File: config.mk
export PLATFORM = ihp-sg13g2
export DESIGN_NAME = cpu_ctrl_seq
export DESIGN_NICKNAME = d
export VERILOG_FILES = /design/src/rtl/cpu_ctrl_pkg.sv /design/src/rtl/mem_wait_timer.sv /design/src/rtl/cpu_ctrl_seq.sv
export SDC_FILE = /design/constraint.sdc
export NUM_CORES = 1
export LEC_CHECK = 0
export ABC_AREA = 1
export BUFFER_PORTS_ARGS = -buffer_cell sg13g2_buf_2
export CAP_MARGIN = 25
export CELL_PAD_IN_SITES_DETAIL_PLACEMENT = 1
export CELL_PAD_IN_SITES_GLOBAL_PLACEMENT = 1
export CORE_MARGIN = 24
export CORE_UTILIZATION = 39
export DETAILED_ROUTE_END_ITERATION = 8
export HOLD_SLACK_MARGIN = 0.12
export PLACE_DENSITY = 0.87
export REMOVE_ABC_BUFFERS = 1
export SYNTH_ARGS = -nofsm -noshare
export SYNTH_HDL_FRONTEND = slang
export SYNTH_SLANG_ARGS = --single-unit
File: constraint.sdc
create_clock -name clk -period 2.01 [get_ports clk]
set_input_delay 0.402 -clock clk [delete_from_list [all_inputs] [get_ports clk]]
set_output_delay 0.402 -clock clk [all_outputs]
set_load 0.1 [all_outputs]
File: src/rtl/cpu_ctrl_pkg.sv
// Shared definitions for the multicycle CPU control sequencer:
// state codes, opcode values and the opcode-class decoder.
package cpu_ctrl_pkg;

    localparam int WAIT_W = 8;

    typedef enum logic [2:0] {
        S_IDLE   = 3'd0,
        S_FETCH  = 3'd1,
        S_DECODE = 3'd2,
        S_EXEC   = 3'd3,
        S_MEM    = 3'd4,
        S_WB     = 3'd5,
        S_HALT   = 3'd6,
        S_IRQ    = 3'd7
    } state_t;

    localparam logic [3:0] OPC_LD   = 4'h8;
    localparam logic [3:0] OPC_ST   = 4'h9;
    localparam logic [3:0] OPC_BZ   = 4'hA;
    localparam logic [3:0] OPC_JMP  = 4'hB;
    localparam logic [3:0] OPC_NOP  = 4'hE;
    localparam logic [3:0] OPC_HALT = 4'hF;

    typedef enum logic [2:0] {
        C_ALU, C_LD, C_ST, C_BZ, C_JMP, C_NOP, C_HALT, C_ILL
    } opc_class_t;

    // Opcodes 0x0-0x7 are all ALU operations; 0xC/0xD are unused.
    function automatic opc_class_t decode_class(input logic [3:0] opc);
        opc_class_t cls;
        if (!opc[3]) begin
            cls = C_ALU;
        end else begin
            case (opc)
                OPC_LD:   cls = C_LD;
                OPC_ST:   cls = C_ST;
                OPC_BZ:   cls = C_BZ;
                OPC_JMP:  cls = C_JMP;
                OPC_NOP:  cls = C_NOP;
                OPC_HALT: cls = C_HALT;
                default:  cls = C_ILL;
            endcase
        end
        return cls;
    endfunction

endpackage

File: src/rtl/mem_wait_timer.sv
// Memory wait counter: counts unanswered request cycles and flags
// when the count reaches the timeout limit.
module mem_wait_timer
    import cpu_ctrl_pkg::*;
#(
    parameter int unsigned TIMEOUT = 15
) (
    input  logic clk,
    input  logic rst,
    input  logic i_clr,
    input  logic i_wait,
    output logic o_timeout
);

    localparam logic [WAIT_W-1:0] LP_LIMIT = WAIT_W'(TIMEOUT);

    logic [WAIT_W-1:0] r_count;

    always_ff @(posedge clk) begin
        if (rst || i_clr) begin
            r_count <= '0;
        end else if (i_wait) begin
            r_count <= r_count + 1'b1;
        end
    end

    assign o_timeout = (r_count == LP_LIMIT);

endmodule

File: src/rtl/cpu_ctrl_seq.sv
// Multicycle control sequencer: FETCH/DECODE/EXEC/MEM/WB with bounded memory waits.
// Optional interrupt entry (irq/irq_ack, IRQ state) when CPU_CTRL_IRQ_EN is defined.
module cpu_ctrl_seq
    import cpu_ctrl_pkg::*;
#(
    parameter int unsigned OPC_W       = 4,
    parameter int unsigned MEM_TIMEOUT = 15
) (
    input  logic        clk,
    input  logic        rst,
    input  logic        run,
    input  logic [15:0] instr,
    input  logic        zero_flag,
    input  logic        mem_ready,
`ifdef CPU_CTRL_IRQ_EN
    input  logic        irq,
    output logic        irq_ack,
`endif
    output logic        pc_we,
    output logic        pc_sel,
    output logic        ir_we,
    output logic        mem_req,
    output logic        mem_we,
    output logic        addr_sel,
    output logic        rf_we,
    output logic        rf_wsel,
    output logic [3:0]  alu_op,
    output logic        flag_we,
    output logic        halted,
    output logic        bus_err,
    output logic        illegal,
    output logic [2:0]  state
);

    state_t           r_state;
    state_t           w_next_state;
    state_t           w_ret_state;
    opc_class_t       w_class;
    logic [OPC_W-1:0] w_opc;
    logic             w_timeout;
    logic             w_wait_clr;
    logic             w_wait_inc;
    logic             w_unused_instr;

    assign w_opc          = instr[15 -: OPC_W];
    assign w_class        = decode_class(w_opc);
    assign w_unused_instr = ^instr[15-OPC_W:0];
    assign state          = r_state;

    // Every path that would return to FETCH goes through here so irq is sampled in one place.
`ifdef CPU_CTRL_IRQ_EN
    assign w_ret_state = irq ? S_IRQ : S_FETCH;
`else
    assign w_ret_state = S_FETCH;
`endif

    // Any state change clears the count, so FETCH and MEM always start from zero.
    assign w_wait_clr = (w_next_state != r_state);
    assign w_wait_inc = mem_req && !mem_ready;

    mem_wait_timer #(
        .TIMEOUT (MEM_TIMEOUT)
    ) u_wait_timer (
        .clk       (clk),
        .rst       (rst),
        .i_clr     (w_wait_clr),
        .i_wait    (w_wait_inc),
        .o_timeout (w_timeout)
    );

    // NOTE: sequential state uses non-blocking assignment so all flops update together.
    always_ff @(posedge clk) begin
        if (rst) begin
            r_state <= S_IDLE;
        end else begin
            r_state <= w_next_state;
        end
    end

    always_comb begin
        // NOTE: default first so no path leaves the variable unassigned (no latch).
        w_next_state = r_state;
        case (r_state)
            S_IDLE:   if (run) w_next_state = S_FETCH;
            S_FETCH: begin
                if (w_timeout)      w_next_state = S_HALT;
                else if (mem_ready) w_next_state = S_DECODE;
            end
            S_DECODE: begin
                case (w_class)
                    C_NOP, C_ILL: w_next_state = w_ret_state;
                    C_HALT:       w_next_state = S_HALT;
                    default:      w_next_state = S_EXEC;
                endcase
            end
            S_EXEC: begin
                if (w_class == C_LD || w_class == C_ST) w_next_state = S_MEM;
                else                                    w_next_state = w_ret_state;
            end
            S_MEM: begin
                if (w_timeout)      w_next_state = S_HALT;
                else if (mem_ready) w_next_state = (w_class == C_LD) ? S_WB : w_ret_state;
            end
            S_WB:     w_next_state = w_ret_state;
            S_HALT:   w_next_state = S_HALT;
`ifdef CPU_CTRL_IRQ_EN
            S_IRQ:    w_next_state = S_FETCH;
`endif
            default:  w_next_state = S_IDLE;
        endcase
    end

    always_comb begin
        pc_we    = 1'b0;
        pc_sel   = 1'b0;
        ir_we    = 1'b0;
        mem_req  = 1'b0;
        mem_we   = 1'b0;
        addr_sel = 1'b0;
        rf_we    = 1'b0;
        rf_wsel  = 1'b0;
        alu_op   = 4'h0;
        flag_we  = 1'b0;
        halted   = 1'b0;
        bus_err  = 1'b0;
        illegal  = 1'b0;
`ifdef CPU_CTRL_IRQ_EN
        irq_ack  = 1'b0;
`endif
        case (r_state)
            S_FETCH: begin
                // Timeout takes priority: the request drops and any late ready is ignored.
                mem_req = !w_timeout;
                bus_err = w_timeout;
                ir_we   = !w_timeout && mem_ready;
                pc_we   = !w_timeout && mem_ready;
            end
            S_DECODE: illegal = (w_class == C_ILL);
            S_EXEC: begin
                case (w_class)
                    C_ALU: begin
                        alu_op  = w_opc;
                        rf_we   = 1'b1;
                        flag_we = 1'b1;
                    end
                    C_BZ: begin
                        pc_we  = zero_flag;
                        pc_sel = 1'b1;
                    end
                    C_JMP: begin
                        pc_we  = 1'b1;
                        pc_sel = 1'b1;
                    end
                    default: ;
                endcase
            end
            S_MEM: begin
                mem_req  = !w_timeout;
                mem_we   = !w_timeout && (w_class == C_ST);
                addr_sel = 1'b1;
                bus_err  = w_timeout;
            end
            S_WB: begin
                rf_we   = 1'b1;
                rf_wsel = 1'b1;
            end
            S_HALT:   halted = 1'b1;
`ifdef CPU_CTRL_IRQ_EN
            S_IRQ: begin
                irq_ack = 1'b1;
                pc_we   = 1'b1;
                pc_sel  = 1'b1;
            end
`endif
            default: ;
        endcase
    end

endmodule

==> summary.txt, run 1 <==
Achievable Freq: 0.570 GHz
post-synth cell types: 25
post-CTS resize count: 0
dpl hpwl: 3470 um
placed insts: 177
Starting Density: 0.424
status: completed
die height: 113 um
Worst setup EP type: primary output
Num CTS Buffers: 3
type of origin of the critical path: flip-flop
Area Overhead vs Synth: 16.3%
# rows: 16
Post-DP Area: 1900 um^2
clock skew: 0.00259 ns
Arr. time, crit path: 1.35 ns
Finished Layout Cells: 181
initial antenna violation count: 0
Least-Margin Pin Slew: 0.362 ns
vias in the first global route: 1030
CTS clk-pin slew, worst paths: 0.06 ns
Routed WL: 3990 um
register area share after synthesis: 0.325
RD Place Congestion: 0.483
post-CTS setup buffers: 0
final instance area: 1930 um^2
per-cell routed wire length: 22.1 um
largest family of logic cells by synthesized area: simple AND/OR/NAND/NOR gates
worst min-delay path category: flip-flop to flip-flop
Syn Area/Cell: 11.6 um^2
worst r2r src: state[0]
CP Class: flip-flop to primary output
Mapped Cells: 143
Final #Nets: 203
Cell Pwr Density: 246 nW/um^2
Final min period: 1.75 ns
layout cell share with drive strength beyond 1: 0.199
# IOs: 40
#FFs+latches synth: 11
via count: 933
CP Launch Point: state[0]
Post-route DRC: 0
CORE AREA: 3920 um^2
largest net degree at the start of global routing: 9
Max Buffers Root-to-Sink: 2
WL Metal3: 1450 um
mux contribution to synthesized area: 0
peak supply drop: 2890 uV
ANT cells: 0
cts-stage hold buffer count: 0
max-fanout violation count: 0
H-tree levels: 1
YS warnings: 1
Finished Core Util: 0.493
simple-gate share of the synthesized area: 0.433
Min-Delay Path Depth: 2
wire length on Metal4: 19 um
max cap viols: 0
WHS Endpoint: u_wait_timer.r_count[3]
initial drt markers: 86
R2R Setup Slk: 0.40 ns
CTS root buf: buf_2
Yosys top cell area share: 0.325
Synth area leader: dfrbpq_1
RSZ-0062 raised after global routing: false
Final Max Slew Viols: 0
DIE WIDTH: 113 um
WL Metal2: 2520 um
R2R cell count: 11
top post-synthesis cells by area: dfrbpq_1, nand2_1, nor2_1
Final Hold Vio Count: 0
synthesized area: 1660 um^2
total grt overflow: 0
crit path max fanout: 7
# setup viols final: 0
first-pass GRT wire length: 6420 um
IO buf count: 26
static leakage: 110 nW
Well Taps: 0
min-delay src: u_wait_timer.r_count[3]
drt first pass iters: 4
CTS sink cnt: 11
crit share post-route: 0.873
GR Util All Layers: 0.0465
WP data required: 1.61 ns
post-synthesis compound-gate area fraction: 0.0415
DR vias/cell: 5.15
die area: 12800 um^2
Clk Latency, worst-skew pair: 0.17 ns
CTS tree: built
Routed Antenna Nets: 0
post-synthesis xor/xnor area fraction: 0.0612
reg-to-reg endpoint: u_wait_timer.r_count[6]
Slew headroom: 0.855
[registers in the layout, summed over array words and instances, names as in the netlist]
register              count
state                     3
u_wait_timer.r_count      8
[logic make-up after synthesis]
logic type	count (synthesis)
buffers and inverters	28
AOI/OAI and AO/OA	7
DFF	11
other	2
and+or+nand+nor	88
xor gates and xnor gates	7
[final cells by class]
type	instances	area, um^2
clock inverters	1	5.44
inverters	24	132
clock buffers	3	27.2
fillers	320	1990
multi-input cells	102	889
flip-flops and latches	11	539
tie cells	12	87.1
repair buffers	28	250
[metal layers]
| metal | vias up | track usage | part of all wire |
|---|---|---|---|
| Metal3 | 4 | 0.0665 | 0.36 |
| Metal2 | 414 | 0.126 | 0.63 |
| Metal1 | 515 | - | - |
| Metal5 | - | 0 | 0 |
| Metal4 | 0 | 0.000755 | 0.0048 |
[how the worst max path moves through the flow]
| stage | to | slack (ns) | depth (start not counted) |
|---|---|---|---|
| 3_3_place_gp | pc_we | 0.49 | 7 |
| 2_1_floorplan | alu_op[0] | -0.69 | 6 |
| 3_5_place_dp | u_wait_timer.r_count[6] | 0.42 | 10 |
| 4_1_cts | pc_we | 0.26 | 7 |
| 6_report | pc_we | 0.26 | 7 |
| 5_1_grt | pc_we | 0.08 | 7 |
[where the power goes]
| group | total [W] | internal, W | switching (W) |
|---|---|---|---|
| Combinational | 0.0000974 | 0.0000216 | 0.0000758 |
| Sequential | 0.000301 | 0.000299 | 0.00000275 |
| Clock | 0.0000768 | 0.0000313 | 0.0000454 |
[cell usage in the layout (no fill, tap or decap), types with 3 or more instances in the layout]
cell type	count
nor3_1	12
nand3_1	13
a21oi_1	3
buf_2	29
nand2_1	26
nor2_1	26
xnor2_1	5
dfrbpq_1	11
o21ai_1	3
nand2_2	3
tiehi	11
inv_1	24
[synthesized netlist by cell type, drive strengths merged]
master and number:
nand3 13, dfrbpq 11, nor2 28, o21ai 3, nand4 2, nor2b 1
a21oi 4, nor4 1, xnor2 5, nand2 29, tielo 1, tiehi 1
nor3 12, xor2 2, nand2b 1, and2 1, inv 24, buf 4
[worst max-delay path, cell delays in order, from the launching register on]
cell and delay (ns):
dfrbpq_1 0.22, buf_1 0.16, inv_1 0.07, nor3_1 0.14
nand2_1 0.15, nor2_1 0.13, nand2b_1 0.10, buf_2 0.21
[through the flow]
step                power (W)  hold WS [ns]  setup WS, ns  setup TNS, ns
finish               0.000476         0.351         0.256              0
global route         0.000495         0.338        0.0782              0
CTS                  0.000478         0.345         0.261              0
detailed placement   0.000403         0.336         0.416              0
global placement     0.000400         0.325         0.491              0
floorplan            0.000377         0.308        -0.692          -8.73
(Power assumes the default switching activity.)
==> run 2: changes to the inputs <==
--- a/config.mk
+++ b/config.mk
@@ -8,7 +8,7 @@
 export ABC_AREA = 1
 export BUFFER_PORTS_ARGS = -buffer_cell sg13g2_buf_2
 export CAP_MARGIN = 25
-export CELL_PAD_IN_SITES_DETAIL_PLACEMENT = 1
+export CELL_PAD_IN_SITES_DETAIL_PLACEMENT = 0
 export CELL_PAD_IN_SITES_GLOBAL_PLACEMENT = 1
 export CORE_MARGIN = 24
 export CORE_UTILIZATION = 39
==> run 2 against run 1 <==
- power down 0.72%
- utilization stayed put
- cell count unchanged
- sequential power is essentially flat
- setup slack better by 0.030 ns
- clock skew shrank 0.0012 ns
- largest cell class unchanged
- largest power group unchanged
==> summary.txt, run 2 (synthesis results as in run 1) <==
first-pass GRT wire length: 5700 um (-11%)
Worst setup EP type: primary output
static leakage: 127 nW (+16%)
Arr. time, crit path: 1.32 ns (-0.03 ns)
Slew headroom: 0.861 (+0.00553)
# rows: 16 (unchanged)
CORE AREA: 3920 um^2 (unchanged)
drt first pass iters: 4 (unchanged)
WP data required: 1.61 ns (about the same)
Final #Nets: 203 (unchanged)
layout cell share with drive strength beyond 1: 0.199 (unchanged)
number of flip-flops under the largest register name: 8 (unchanged)
Least-Margin Pin Slew: 0.349 ns (-0.0139 ns)
Seq. cell area: 539 um^2 (unchanged)
CTS sink cnt: 11 (unchanged)
CTS root buf: buf_2
crit path max fanout: 7 (unchanged)
Max Buffers Root-to-Sink: 2 (unchanged)
cts-stage hold buffer count: 0 (unchanged)
# setup viols final: 0 (unchanged)
DR vias/cell: 5.08 (-1.5%)
Routed WL: 3560 um (-11%)
RSZ-0062 raised after global routing: false
Num CTS Buffers: 3 (unchanged)
peak supply drop: 1820 uV (-37%)
initial antenna violation count: 0 (unchanged)
IO buf count: 26 (unchanged)
Biggest register: u_wait_timer.r_count
Final Max Slew Viols: 0 (unchanged)
post-CTS setup buffers: 0 (unchanged)
initial drt markers: 76 (-12%)
Finished Core Util: 0.493 (unchanged)
vias in the first global route: 961 (-6.7%)
largest net degree at the start of global routing: 9 (unchanged)
GR Util All Layers: 0.0403 (-0.00622)
CTS clk-pin slew, worst paths: 0.06 ns (about the same)
post-CTS resize count: 0 (unchanged)
Final Hold Vio Count: 0 (unchanged)
setup_tns: 0 ns (unchanged)
crit share post-route: 0.858 (-0.0148)
fill count: 260 (-19%)
Final min period: 1.72 ns (-0.0298 ns)
via count: 919 (-1.5%)
Achievable Freq: 0.580 GHz (+1.7%)
Post-DP Area: 1900 um^2 (unchanged)
most frequent cells in the layout: buf_2, nor2_1, nand2_1
placed insts: 177 (unchanged)
CP Class: flip-flop to primary output
ANT cells: 0 (unchanged)
per-cell routed wire length: 19.7 um (-11%)
RD Place Congestion: 0.483 (unchanged)
Routed Antenna Nets: 0 (unchanged)
max-fanout violation count: 0 (unchanged)
pre-CTS setup slack: 0.452 ns (+0.0364 ns)
DIE WIDTH: 113 um (unchanged)
Well Taps: 0 (unchanged)
die area: 12800 um^2 (unchanged)
final instance area: 1930 um^2 (unchanged)
Starting Density: 0.424 (unchanged)
type of origin of the critical path: flip-flop
die height: 113 um (unchanged)
H-tree levels: 1 (unchanged)
most common cell after layout, fill and taps aside: buf_2
Cell Pwr Density: 245 nW/um^2 (-0.72%)
# IOs: 40 (unchanged)
multi-input logic area: 889 um^2 (unchanged)
Post-route DRC: 0 (unchanged)
Clk Latency, worst-skew pair: 0.16 ns (about the same)
dpl hpwl: 3070 um (-11%)
CTS tree: built
Finished Layout Cells: 181 (unchanged)
total grt overflow: 0 (unchanged)
clock skew: 0.00141 ns (-0.00118 ns)
worst min-delay path category: flip-flop to flip-flop
status: completed
Area Overhead vs Synth: 16.3% (unchanged)
max cap viols: 0 (unchanged)
post-layout worst setup margin: 0.286 ns (+0.0298 ns)
run 2: cell counts in the layout (fill, tap and decap cells not counted):
Identical to the previous run, type by type.
run 2: stage by stage:
| step | power [W] | hold WS [ns] |
|---|---|---|
| 2_1_floorplan | 0.000377 | 0.308 |
| 3_3_place_gp | 0.000400 | 0.325 |
| 3_5_place_dp | 0.000402 | 0.330 |
| 4_1_cts | 0.000474 | 0.351 |
| 5_1_grt | 0.000491 | 0.342 |
| 6_report | 0.000472 | 0.353 |
run 2: final timing paths:
| check | startpoint | slack (ns) | cells past startpoint | end |
|---|---|---|---|---|
| setup reg to reg | state[0] | 0.43 | 11 | u_wait_timer.r_count[3] |
| hold / removal | u_wait_timer.r_count[1] | 0.35 | 2 | u_wait_timer.r_count[1] |
| hold reg to reg | u_wait_timer.r_count[1] | 0.35 | 2 | u_wait_timer.r_count[1] |
| setup / recovery | state[0] | 0.29 | 7 | pc_we |
run 2: cell type report:
| class | instances | area share |
|---|---|---|
| tie cells | 12 | 0.0451 |
| multi-input cells | 102 | 0.461 |
| repair buffers | 28 | 0.130 |
| flip-flops and latches | 11 | 0.279 |
| clock buffers | 3 | 0.0141 |
| inverters | 24 | 0.0686 |
| clock inverters | 1 | 0.00282 |
run 2: critical path, stage by stage (launching register included):
cell      delay, ns
dfrbpq_1       0.22
buf_1          0.16
inv_1          0.07
nor3_1         0.14
nand2_1        0.15
nor2_1         0.12
nand2b_1       0.09
buf_2          0.21
run 2: routing by layer:
metal | GRT usage | routed length, um
Metal3 | 0.0573 | 1310
Metal2 | 0.110 | 2200
Metal5 | 0 | 6
Metal4 | 0 | 50
run 2: where the power goes:
| group | total [W] | switching (W) | internal [W] |
|---|---|---|---|
| clock network | 0.0000758 | 0.0000444 | 0.0000313 |
| registers | 0.000301 | 0.00000264 | 0.000299 |
| logic | 0.0000950 | 0.0000734 | 0.0000215 |
==> run 3: changes to the inputs <==
--- a/config.mk
+++ b/config.mk
@@ -15,7 +15,6 @@
 export DETAILED_ROUTE_END_ITERATION = 8
 export HOLD_SLACK_MARGIN = 0.12
 export PLACE_DENSITY = 0.87
-export REMOVE_ABC_BUFFERS = 1
 export SYNTH_ARGS = -nofsm -noshare
 export SYNTH_HDL_FRONTEND = slang
 export SYNTH_SLANG_ARGS = --single-unit
==> run 3 against run 2 <==
- clock power up 0.7%
- non-clock buffer count unchanged
- routed wire length down 0.14%
- sequential power about the same
- critical endpoint unchanged
- sequential share of layout area down 0.47 points
- final area up 2.7%
- count of clock-buffer cells in the layout unchanged
- first-iteration DRC count down 50%
- register-to-register slack better by 0.09 ns
- clock skew up 0.0012 ns
- sequential cell count unchanged
- via count down 2.6%
==> summary.txt, run 3 (synthesis results as in run 1) <==
post-CTS setup buffers: 0 (unchanged)
# IOs: 40 (unchanged)
max cap viols: 0 (unchanged)
initial drt markers: 38 (-50%)
Post-route DRC: 0 (unchanged)
layout cell share with drive strength beyond 1: 0.271 (+0.0718)
Well Taps: 0 (unchanged)
initial antenna violation count: 0 (unchanged)
CTS sink cnt: 11 (unchanged)
number of flip-flops under the largest register name: 8 (unchanged)
peak supply drop: 1630 uV (-11%)
Finished Core Util: 0.506 (+0.0134)
die height: 113 um (unchanged)
Final #Nets: 203 (unchanged)
Achievable Freq: 0.624 GHz (+7.6%)
multi-input logic area: 936 um^2 (+5.3%)
final instance area: 1980 um^2 (+2.7%)
clock skew: 0.00265 ns (+0.00124 ns)
DIE WIDTH: 113 um (unchanged)
GR Util All Layers: 0.0410 (+0.000737)
# rows: 16 (unchanged)
post-CTS resize count: 0 (unchanged)
placed insts: 177 (unchanged)
Final Max Slew Viols: 0 (unchanged)
Finished Layout Cells: 181 (unchanged)
Buf+Inv Stages, Crit Path: 2 (-1)
status: completed
Post-DP Area: 1950 um^2 (+2.8%)
type of origin of the critical path: flip-flop
fill count: 252 (-3.1%)
Hold Slack: 0.344 ns (-0.00906 ns)
H-tree levels: 1 (unchanged)
# setup viols final: 0 (unchanged)
DR vias/cell: 4.94 (-2.6%)
Clk Latency, worst-skew pair: 0.16 ns (about the same)
CTS clk-pin slew, worst paths: 0.06 ns (about the same)
Top delay family on crit path: simple AND/OR/NAND/NOR gates
most frequent cells in the layout: buf_2, nand2_1, inv_1
Cell Pwr Density: 240 nW/um^2 (-1.9%)
dpl hpwl: 3100 um (+1.0%)
Final min period: 1.60 ns (-0.121 ns)
max-fanout violation count: 0 (unchanged)
crit path max fanout: 8 (+1)
Slew headroom: 0.871 (+0.0102)
via count: 895 (-2.6%)
Worst setup EP type: primary output
WP data required: 1.61 ns (about the same)
Routed Antenna Nets: 0 (unchanged)
Final Hold Vio Count: 0 (unchanged)
die area: 12800 um^2 (unchanged)
CP Class: flip-flop to primary output
Routed WL: 3550 um (-0.14%)
most common cell after layout, fill and taps aside: buf_2
Seq. cell area: 544 um^2 (+1.0%)
cts-stage hold buffer count: 0 (unchanged)
worst min-delay path category: flip-flop to flip-flop
largest net degree at the start of global routing: 9 (unchanged)
Area Overhead vs Synth: 19.5%
CTS root buf: buf_2
Least-Margin Pin Slew: 0.323 ns (-0.0255 ns)
Biggest register: u_wait_timer.r_count
CORE AREA: 3920 um^2 (unchanged)
vias in the first global route: 936 (-2.6%)
CTS tree: built
drt first pass iters: 4 (unchanged)
RD Place Congestion: 0.496 (+2.7%)
Max Buffers Root-to-Sink: 2 (unchanged)
Starting Density: 0.424 (unchanged)
RSZ-0062 raised after global routing: false
Num CTS Buffers: 3 (unchanged)
Critical Path Max Stage Delay: 0.21 ns (about the same)
ANT cells: 0 (unchanged)
IO buf count: 26 (unchanged)
static leakage: 125 nW (-1.7%)
Pwr Total: 0.000476 W (+0.78%)
total grt overflow: 0 (unchanged)
per-cell routed wire length: 19.6 um (-0.14%)
first-pass GRT wire length: 5670 um (-0.51%)
Arr. time, crit path: 1.20 ns (-0.12 ns)
critical path cell sequence: buf_1 -> nor3_1 -> nand2_1 -> nor2_2 -> nand2b_1 -> buf_2
crit share post-route: 0.797 (-0.0604)
slowest stage cell, crit path: buf_2
[run 3: path summary, 6_finish.rpt]
check                          start                      end  slack, ns  depth (start not counted)
max reg2reg                 state[2]  u_wait_timer.r_count[5]       0.52                         10
min          u_wait_timer.r_count[3]  u_wait_timer.r_count[3]       0.34                          2
min reg2reg  u_wait_timer.r_count[3]  u_wait_timer.r_count[3]       0.34                          2
max                         state[2]                    pc_we       0.41                          6
[run 3: tightest hold or removal path: cells and delay by family (launching register included)]
| kind | cells | cell delay (ns) |
|---|---|---|
| flops | 1 | 0.20 |
| xor+xnor | 1 | 0.08 |
| simple gates | 1 | 0.04 |
[run 3: final cells by class]
| class | instances | share of cell area |
|---|---|---|
| Multi-Input combinational cell | 102 | 0.472 |
| Timing Repair Buffer | 28 | 0.126 |
| Sequential cell | 11 | 0.274 |
| Tie cell | 12 | 0.0439 |
| Inverter | 24 | 0.0668 |
| Clock inverter | 1 | 0.00274 |
| Clock buffer | 3 | 0.0137 |
[run 3: stage by stage]
stage	setup WS [ns]	setup TNS [ns]
after floorplan	-0.0191	-0.159
after global placement	0.505	0
after detailed placement	0.440	0
after CTS	0.391	0
after global routing	0.267	0
final	0.407	0
[run 3: per-layer routing]
metal,track usage,vias up,share of wire,routed length [um]
Metal1,-,518,-,-
Metal2,0.104,371,0.58,2080
Metal3,0.0645,6,0.41,1450
Metal4,0,0,0.0070,25
Metal5,0,-,0,0
[run 3: power breakdown]
part	internal (W)	switching (W)	total [W]
Clock	0.0000313	0.0000449	0.0000763
Sequential	0.000300	0.00000412	0.000304
Combinational	0.0000222	0.0000736	0.0000958
